**src/rtl/delta_arbiter.sv**
```systemverilog
// Burst-locked two-requester arbiter feeding one Delta unit through a registered output slot.
// Build option: define DELTA_ARB_RR_EN for round-robin ties; otherwise requester 0 wins every tie.
module delta_arbiter #(
  parameter int WIDTH = 32,
  parameter int BLEN  = 6,
  parameter int CW    = $clog2(BLEN)
) (
  input  logic             iCLK,
  input  logic             iRST,
  input  logic             iValid_AS0,
  output logic             oReady_AS0,
  input  logic [WIDTH-1:0] iData_AS0,
  input  logic             iValid_AS1,
  output logic             oReady_AS1,
  input  logic [WIDTH-1:0] iData_AS1,
  output logic             oValid_BM,
  input  logic             iReady_BM,
  output logic [WIDTH-1:0] oData_BM,
  output logic             oSel_BM,
  output logic             oLast_BM,
  output logic [1:0]       oDbgState,
  output logic [CW-1:0]    oDbgCnt
);

  // Handshake: a beat moves on a rising edge exactly when valid and ready are both
  // high; valid never depends on ready, and a held output beat stays stable until taken.

  typedef enum logic [1:0] {
    ST_IDLE   = 2'd0,
    ST_GRANT0 = 2'd1,
    ST_GRANT1 = 2'd2
  } state_t;

  localparam logic [CW-1:0] LAST_CNT = CW'(BLEN - 1);

  state_t           r_state;
  logic [CW-1:0]    r_cnt;
  logic             r_valid;
  logic [WIDTH-1:0] r_data;
  logic             r_sel;
  logic             r_last_beat;

  logic             w_free;
  logic             w_sel;
  logic             w_acc;
  logic             w_beat_last;
  logic             w_tie_pick;
  logic             w_pick1;
  logic [WIDTH-1:0] w_acc_data;

`ifdef DELTA_ARB_RR_EN
  logic             r_last;
  assign w_tie_pick = ~r_last;
`else
  assign w_tie_pick = 1'b0;
`endif

  always_comb begin
    w_free      = !r_valid || iReady_BM;
    w_sel       = (r_state == ST_GRANT1);
    w_acc_data  = w_sel ? iData_AS1 : iData_AS0;
    w_beat_last = (r_cnt == LAST_CNT);
    w_acc       = 1'b0;
    if (r_state == ST_GRANT0) w_acc = iValid_AS0 && w_free;
    if (r_state == ST_GRANT1) w_acc = iValid_AS1 && w_free;
    // Requester 1 wins when it is alone or when the tie rule points at it.
    w_pick1     = iValid_AS1 && (!iValid_AS0 || w_tie_pick);
  end

  always_ff @(posedge iCLK) begin
    if (!iRST) begin
      r_state     <= ST_IDLE;
      r_cnt       <= '0;
      r_valid     <= 1'b0;
      r_data      <= '0;
      r_sel       <= 1'b0;
      r_last_beat <= 1'b0;
`ifdef DELTA_ARB_RR_EN
      r_last      <= 1'b1;
`endif
    end else begin
      if (w_acc) begin
        r_valid     <= 1'b1;
        r_data      <= w_acc_data;
        r_sel       <= w_sel;
        r_last_beat <= w_beat_last;
      end else if (iReady_BM) begin
        r_valid     <= 1'b0;
      end

      case (r_state)
        ST_IDLE: begin
          r_cnt <= '0;
          if (iValid_AS0 || iValid_AS1)
            r_state <= w_pick1 ? ST_GRANT1 : ST_GRANT0;
        end
        ST_GRANT0, ST_GRANT1: begin
          // The grant is held until the BLEN-th beat, even across requester gaps.
          if (w_acc) begin
            if (w_beat_last) begin
              r_cnt   <= '0;
              r_state <= ST_IDLE;
`ifdef DELTA_ARB_RR_EN
              r_last  <= w_sel;
`endif
            end else begin
              r_cnt <= r_cnt + CW'(1);
            end
          end
        end
        default: begin
          r_state <= ST_IDLE;
          r_cnt   <= '0;
        end
      endcase
    end
  end

  assign oReady_AS0 = w_free && (r_state == ST_GRANT0);
  assign oReady_AS1 = w_free && (r_state == ST_GRANT1);
  assign oValid_BM  = r_valid;
  assign oData_BM   = r_data;
  assign oSel_BM    = r_sel;
  assign oLast_BM   = r_last_beat;
  assign oDbgState  = r_state;
  assign oDbgCnt    = r_cnt;

endmodule
```
**config.mk**
```make
export PLATFORM = ihp-sg13g2
export DESIGN_NAME = delta_arbiter
export DESIGN_NICKNAME = d
export VERILOG_FILES = /design/src/rtl/delta_arbiter.sv
export SDC_FILE = /design/constraint.sdc
export NUM_CORES = 1
export LEC_CHECK = 0
export BUFFER_PORTS_ARGS = -buffer_cell sg13g2_buf_2
export CORE_ASPECT_RATIO = 1.1
export CORE_UTILIZATION = 48
export CTS_BUF_LIST = sg13g2_buf_4 sg13g2_buf_8
export DETAILED_ROUTE_END_ITERATION = 7
export PLACE_DENSITY_LB_ADDON = 0.12
export SYNTH_ARGS = -nofsm -noshare
export SYNTH_HDL_FRONTEND = slang
export SYNTH_SLANG_ARGS = --single-unit
```
**constraint.sdc**
```tcl
create_clock -name iCLK -period 2.45 [get_ports iCLK]
set_input_delay 0 -clock iCLK [delete_from_list [all_inputs] [get_ports iCLK]]
set_output_delay 0 -clock iCLK [all_outputs]
set_load 0.03 [all_outputs]
```
==> results.cfg, run 1 <==
[setup_path]
cp.arrival_ns = 1.47
r2r_slack_ns = 1.08
cpMostUsedCell = buf_1
max_stage_delay_ns = 0.26
crit_fanout = 8
start_kind = flip-flop
cp_data_required_time_ns = 2.55
cp_cell_sequence = nand2b_1 > buf_1 > buf_1 > mux2_1 > nand2_1 > a21oi_1
cp_top_family = buffers and inverters
path_buf_inv = 2
rr_worst_depth = 6
cp-end-kind = flip-flop
cp_slowest_cell = buf_1
cp.depth = 6
crit_type = flip-flop to flip-flop

[die]
num_io_pins = 111
start_util_pct = 50.0
nWellTaps = 0
core_area_um2 = 7710
dieHeight_um = 129
die_area_um2 = 15500
num_rows = 24
die_w_um = 120

[sta]
fin_crit_sh_pct = 55.9
rsz0062_at_grt = false
finalHoldViolations = 0
setup_violations = 0
tns_ns = 0
fin_crit_ns = 1.37
slew_headroom_pct = 83.6
slew_violations = 0
drv_fanout = 0
skew_ns = 0.00470
max_freq_mhz = 730
worst_pin_slew_ns = 0.410

[clock_tree]
cts_buffers = 9
htree_levels = 3
clk_path_buf_depth = 2
cts_tree = done
clk_latency_ns = 0.22
clock-root-buffer = buf_4
cts_setup_buffers = 0
clk_pin_slew_worst_paths_ns = 0.04
ctsHoldBuffers = 2
cts.sinks = 40
cts_resized = 0

[yosys]
netlist-cell-type-count = 20
synth_seq_cells = 40
synth.avg_cell_area_um2 = 17.2
yosysSeqAreaShare_pct = 50.8
yosys_warnings = 1
synth-main-ff-cell = dfrbpq_1
netlist_area_um2 = 3850
synth_cells = 224

[routing]
drt-total-wl_mm = 8.41
ant_nets = 0
viasPerCell = 4.85
wl_metal3_mm = 3.63
route.detailed.drc = 0
wl_metal2_mm = 4.74
first_pass_iters = 4
drt-initial-drc-count = 67
vias = 1882
avgRoutedWirePerCell_um = 21.7
metal4WireLength_um = 44

[place]
gp_congestion = 0.529
portBuffers = 110
dp_hpwl_mm = 7.01

[power_and_ir_drop]
combPwrFrac_pct = 15.3
power_switching_w = 0.000263
p_total_w = 0.00143
p_sw_share_pct = 18.3
vdd_drop_max_uv = 2700
p_int_w = 0.00117
cellLeakagePower_nw = 173
p_per_area_nw_per_um2 = 269
p_clk_share_pct = 19.3
seqPwrFrac_pct = 65.4

[job]
cap_violations = 0

[grt]
grt_max_degree = 9
grt_first_pass_wirelength_mm = 12.5
grt_overflow = 0
grt_pass1_vias = 2048
grt_antenna_before_repair = 0
grt_usage_pct = 7.51

[layout]
layout_commonest_cell = buf_2
final_cell_mix = 110 x buf_2, 40 x dfrbpq_1, 40 x tiehi, 36 x nand2b_1, 36 x a21oi_1
antenna-diode-count = 0
drive_above_1_share_pct = 31.4
syn_to_final_growth_pct = 38.0
fin_nets = 459

[min_path]
min_path_type = primary input to flip-flop
min_delay_path_depth = 3

[run_status]
run_status = completed
## cell type report
| class | instances | area (um^2) |
|---|---|---|
| Fill cell | 406 | 2390 |
| Sequential cell | 40 | 1960 |
| Multi-Input combinational cell | 162 | 1730 |
| Timing Repair Buffer | 130 | 1170 |
| Tie cell | 40 | 290 |
| Clock buffer | 9 | 131 |
| Inverter | 7 | 38.1 |
## sequential cells by signal, summed over array words and instances, names as in the netlist
register and cells:
oValid_BM 1, oLast_BM 1, oDbgState 2, oDbgCnt 3
oSel_BM 1, oData_BM 32
## per-layer routing
metal   global-route usage (%)  share of wire, %
Metal4                       0              0.52
Metal5                       0             0.024
Metal3                    11.7                43
Metal2                    19.3                56
## tightest hold or removal path, stage by stage
cell and delay, ns:
buf_2 0.08, nor2_1 0.07, nor4_1 0.05
## Yosys cell counts, types with 2 or more instances
cell type	count	area (um^2)
a21o_1	2	25.4
a21oi_1	36	327
a21oi_2	2	29.0
buf_1	6	43.5
buf_2	8	72.6
dfrbpq_1	40	1960
inv_1	7	38.1
mux2_1	32	581
nand2_1	35	254
nand2b_1	36	327
nand3_1	2	18.1
nand3b_1	3	38.1
nor2_1	5	36.3
nor2b_1	3	27.2
o21ai_1	2	18.1
## power groups by stage
stage	Clock [W]	Sequential (W)	Combinational (W)
2_1_floorplan	0	0.000976	0.000105
3_3_place_gp	0	0.000946	0.000215
4_1_cts	0.000288	0.000936	0.000220
3_5_place_dp	0	0.000948	0.000218
6_report	0.000276	0.000937	0.000219
5_1_grt	0.000314	0.000938	0.000238
## kinds of logic (layout without fill, tap and decap cells)
logic type	Yosys count	count (layout)	share of synthesized area, %
AOI/OAI and AO/OA	43	43	10.7
DFF	40	40	50.8
buffers and inverters	21	146	4.00
and+or+nand+nor	86	86	18.8
xor gates and xnor gates	1	1	0.377
other	1	40	0.188
muxes	32	32	15.1
## through the flow
stage / instances / area (um^2) / util, % / setup slack [ns] / hold slack, ns
after CTS: 388 / 5320 / 69.0 / 1.07 / 0.000669
after floorplan: 263 / 4140 / - / 1.28 / 0.0846
after global routing: 388 / 5320 / 69.0 / 0.931 / 0.0116
after detailed placement: 377 / 5160 / 66.9 / 1.06 / 0.196
final: 388 / 5320 / 69.0 / 1.08 / 0.00775
after global placement: 377 / 5160 / 66.9 / 1.12 / 0.195
## worst paths after layout
check | start | endpoint
max | oDbgState[0] | oData_BM[9]
min | iValid_AS0 | oDbgState[0]
max reg2reg | oDbgState[0] | oData_BM[9]
min reg2reg | oSel_BM | oSel_BM
No activity file was read; power rests on OpenSTA's default activity.
==> run 2, diff against run 1 <==
==> constraint.sdc (replaced) <==
create_clock -name iCLK -period 1.3 [get_ports iCLK]
set_input_delay 0 -clock iCLK [delete_from_list [all_inputs] [get_ports iCLK]]
set_output_delay 0 -clock iCLK [all_outputs]
set_load 0.03 [all_outputs]
==> run 2 against run 1 <==
  * Via count increased by 1.9%
  * Largest power group unchanged
  * Largest cell class unchanged
  * Utilization grew 0.89 points
  * Critical endpoint is now oData_BM[21]
  * Worst setup slack worse by 0.90 ns
  * Final area rose by 1.3%
  * Global-route usage is 0.48 points higher
  * Count of clock-buffer cells in the layout unchanged
==> results.cfg, run 2 (synthesis gave the netlist of run 1 again) <==
[run_status]
run_status = completed

[sta]
setup_violations = 0
slew_violations = 0
max_freq_mhz = 893
skew_ns = 0.00292
setup_ws_ns = 0.180
rsz0062_at_grt = false
tns_ns = 0
slew_headroom_pct = 92.8
fin_crit_sh_pct = 86.2
fin_crit_ns = 1.12
finalHoldViolations = 0
worst_pin_slew_ns = 0.180
holdWs_ns = 0.0625
drv_fanout = 0

[clock_tree]
cts.sinks = 40
cts_buffers = 9
cts_tree = done
clk_path_buf_depth = 2
clk_latency_ns = 0.22
clock-root-buffer = buf_4
htree_levels = 3
clk_pin_slew_worst_paths_ns = 0.04
cts_setup_buffers = 0

[die]
die_area_um2 = 15500
num_io_pins = 111
core_area_um2 = 7710
nWellTaps = 0
start_util_pct = 50.0
num_rows = 24
die_w_um = 120
dieHeight_um = 129

[layout]
largest_reg_flops = 32
layout_commonest_cell = buf_2
fin_nets = 466
drive_above_1_share_pct = 32.2
post-route-util_pct = 69.9
syn_to_final_growth_pct = 39.8
final_cell_mix = 115 x buf_2, 40 x dfrbpq_1, 40 x tiehi, 36 x nand2b_1, 36 x a21oi_1
antenna-diode-count = 0

[routing]
avgRoutedWirePerCell_um = 22.2
drt-total-wl_mm = 8.78
vias = 1918
first_pass_iters = 4
route.detailed.drc = 0
ant_nets = 0
viasPerCell = 4.86
drt-initial-drc-count = 76

[setup_path]
max_stage_delay_ns = 0.25
path_buf_inv = 2
crit_type = flip-flop to flip-flop
cp_cell_sequence = nand2b_1 > buf_2 > buf_2 > mux2_1 > nand2_1 > a21oi_1
cp-end-kind = flip-flop
cp.arrival_ns = 1.22
cp_data_required_time_ns = 1.40
cp_slowest_cell = dfrbpq_1
start_kind = flip-flop
cpMostUsedCell = buf_2
crit_fanout = 8
cp_top_family = buffers and inverters

[place]
gp_congestion = 0.540
portBuffers = 110
dp_hpwl_mm = 7.26
dp_slack_ns = 0.189

[power_and_ir_drop]
cellLeakagePower_nw = 174
p_total_w = 0.00270
p_per_area_nw_per_um2 = 502
vdd_drop_max_uv = 6630

[grt]
grt_pass1_vias = 2041
grt_max_degree = 9
grt_usage_pct = 7.99
grt_first_pass_wirelength_mm = 13.2
grt_overflow = 0
grt_antenna_before_repair = 0

[job]
cap_violations = 0

[min_path]
min_path_type = primary input to flip-flop
-- run 2: final cells by class --
class,instances,area (um^2)
Fill cell,395,2320
Sequential cell,40,1960
Multi-Input combinational cell,162,1730
Timing Repair Buffer,137,1240
Tie cell,40,290
Clock buffer,9,131
Inverter,7,38.1
-- run 2: power breakdown --
| part | internal (W) | total (W) | switching [W] |
|---|---|---|---|
| logic | 0.000212 | 0.000423 | 0.000211 |
| clock network | 0.000253 | 0.000515 | 0.000262 |
| registers | 0.00174 | 0.00177 | 0.0000229 |
| total | 0.00221 | 0.00270 | 0.000495 |
-- run 2: routing by layer --
metal	GRT usage (%)	up-vias	share of wire (%)	wire length (um)
Metal1	-	1082	-	-
Metal2	22.1	812	59	5190
Metal3	11.2	24	40	3490
Metal4	0	0	1.1	97
Metal5	0	-	0	0
-- run 2: final timing paths --
path	from	end	slack, ns	cells after the start
setup / recovery	oDbgState[0]	oData_BM[21]	0.18	6
hold / removal	iData_AS0[25]	oData_BM[25]	0.06	4
setup reg to reg	oDbgState[0]	oData_BM[21]	0.18	6
hold reg to reg	oData_BM[3]	oData_BM[3]	0.30	2
-- run 2: worst min-delay path: stages --
cell and delay [ns]:
buf_2 0.06, mux2_1 0.11, nand2_1 0.04, a21oi_1 0.05
-- run 2: timing repair --
item,CTS,global route
resized for setup,0,0
hold buffers,3,0
endpoints found under the hold margin,5,0
-- run 2: stage by stage --
stage	instance area, um^2	instances
4_1_cts	5390	395
2_1_floorplan	4140	263
6_report	5390	395
3_3_place_gp	5210	383
3_5_place_dp	5210	383
5_1_grt	5390	395
==> run 3, diff against run 2 <==
--- a/config.mk
+++ b/config.mk
@@ -7,7 +7,7 @@
 export LEC_CHECK = 0
 export BUFFER_PORTS_ARGS = -buffer_cell sg13g2_buf_2
 export CORE_ASPECT_RATIO = 1.1
-export CORE_UTILIZATION = 48
+export CORE_UTILIZATION = 35
 export CTS_BUF_LIST = sg13g2_buf_4 sg13g2_buf_8
 export DETAILED_ROUTE_END_ITERATION = 7
 export PLACE_DENSITY_LB_ADDON = 0.12
==> run 3 against run 2 <==
  * Final cell count is 0.76% higher
  * Die area is 26% higher
  * Clock skew is 0.0019 ns higher
  * Maximum frequency is 4.2% lower
  * Count of clock-buffer cells in the layout stayed put
  * Flip-flop and latch count stayed put
  * Worst setup slack worse by 0.049 ns
  * Critical path depth stayed put
  * Total power is 0.81% higher
  * Clock power is 3% higher
  * Global-route usage is 1.7 points lower
  * Critical path type unchanged
==> results.cfg, run 3 (synthesis gave the netlist of run 1 again) <==
[layout]
n_fill_cell = 641
syn_to_final_growth_pct = 40.8
final_cell_area_um2 = 5430
drive_above_1_share_pct = 32.7
fin_nets = 469
fin_cells = 398
final_cell_mix = 118 x buf_2, 40 x dfrbpq_1, 40 x tiehi, 36 x nand2b_1, 36 x a21oi_1
antenna-diode-count = 0
largest_reg_flops = 32
layout_commonest_cell = buf_2

[setup_path]
cp_data_required_time_ns = 1.40
cp-end-kind = flip-flop
crit_type = flip-flop to flip-flop
cp-endpoint = oData_BM[31]
r2r_slack_ns = 0.13
rr_worst_depth = 6
start_kind = flip-flop
r2r_end = oData_BM[31]
crit_fanout = 8
cp.arrival_ns = 1.27
cp-startpoint = oDbgState[1]
rr_startpoint = oDbgState[1]

[grt]
grt_usage_pct = 6.31
grt_max_degree = 9
grt_pass1_vias = 2045
grt_overflow = 0
grt_first_pass_wirelength_mm = 13.6
grt_antenna_before_repair = 0

[routing]
metal4WireLength_um = 78
wl_metal2_mm = 5.16
first_pass_iters = 4
wl_metal3_mm = 3.66
vias = 1879
drt-total-wl_mm = 8.90
drt-initial-drc-count = 52
viasPerCell = 4.72
route.detailed.drc = 0
avgRoutedWirePerCell_um = 22.3
ant_nets = 0

[sta]
slew_violations = 0
holdWs_ns = 0.0663
rsz0062_at_grt = false
fin_crit_ns = 1.17
fin_crit_sh_pct = 90.0
worst_pin_slew_ns = 0.197
tns_ns = 0
max_freq_mhz = 855
drv_fanout = 0
slew_headroom_pct = 92.2
finalHoldViolations = 0
skew_ns = 0.00486
setup_violations = 0

[clock_tree]
htree_levels = 3
clk_path_buf_depth = 2
cts_buffers = 9
clk_latency_ns = 0.22
cts_resized = 0
clock-root-buffer = buf_4
cts_tree = done
clk_pin_slew_worst_paths_ns = 0.05
cts.sinks = 40

[die]
num_rows = 28
nWellTaps = 0
die_area_um2 = 19600
core_area_um2 = 10500
die_w_um = 135
num_io_pins = 111
start_util_pct = 36.6
dieHeight_um = 145

[power_and_ir_drop]
cellLeakagePower_nw = 342
p_per_area_nw_per_um2 = 503
vdd_drop_max_uv = 3860
p_total_w = 0.00273

[min_path]
min_path_type = primary input to flip-flop

[run_status]
run_status = completed

[place]
gp_congestion = 0.524
portBuffers = 110
dp_hpwl_mm = 7.34
dpl.cell_count = 385
placed_area_um2 = 5240

[job]
cap_violations = 0
==> run 3: power by group <==
part	internal, W	total, W	switching, W
registers	0.00174	0.00177	0.0000226
clock network	0.000254	0.000533	0.000279
logic	0.000218	0.000428	0.000210
total	0.00221	0.00273	0.000511
==> run 3: critical path: stages, from the launching register on <==
cell,delay [ns]
dfrbpq_1,0.26
nand3b_1,0.17
a21oi_2,0.19
buf_1,0.12
buf_1,0.15
nand2b_1,0.11
a21oi_1,0.05
==> run 3: what timing repair did <==
item / 4_1_cts / 5_1_grt
hold buffers: 3 / 0
setup buffers: 0 / 1
endpoints found under the hold margin: 5 / 0
endpoints found under the setup margin: 0 / 1
==> run 3: area by class of cell <==
class,count,area (um^2),area share [%]
timing repair buffer,140,1270,23.5
multi-input combinational,162,1730,31.9
tie,40,290,5.35
sequential,40,1960,36.1
inverter,7,38.1,0.702
clock buffer,9,131,2.41
==> run 3: per-layer routing <==
metal	part of all wire, %	track usage [%]	vias to the layer above
Metal5	0	0	-
Metal4	0.88	0	0
Metal3	41	9.29	18
Metal2	58	16.7	774
Metal1	-	-	1087
==> run 3: worst min path at each step <==
stage / startpoint / end / depth (start not counted)
2_1_floorplan: iRST / oValid_BM / 2
5_1_grt: iData_AS1[12] / oData_BM[12] / 4
3_5_place_dp: iRST / oValid_BM / 3
3_3_place_gp: iRST / oValid_BM / 3
6_report: iData_AS1[12] / oData_BM[12] / 4
4_1_cts: iData_AS0[19] / oData_BM[19] / 4
==> run 3: per-stage QoR <==
| step | utilization (%) | worst slack, ns |
|---|---|---|
| 2_1_floorplan | - | 0.128 |
| 3_3_place_gp | 49.8 | 0.230 |
| 3_5_place_dp | 49.8 | 0.142 |
| 4_1_cts | 51.5 | 0.112 |
| 5_1_grt | 51.6 | 0.0111 |
| 6_report | 51.6 | 0.131 |
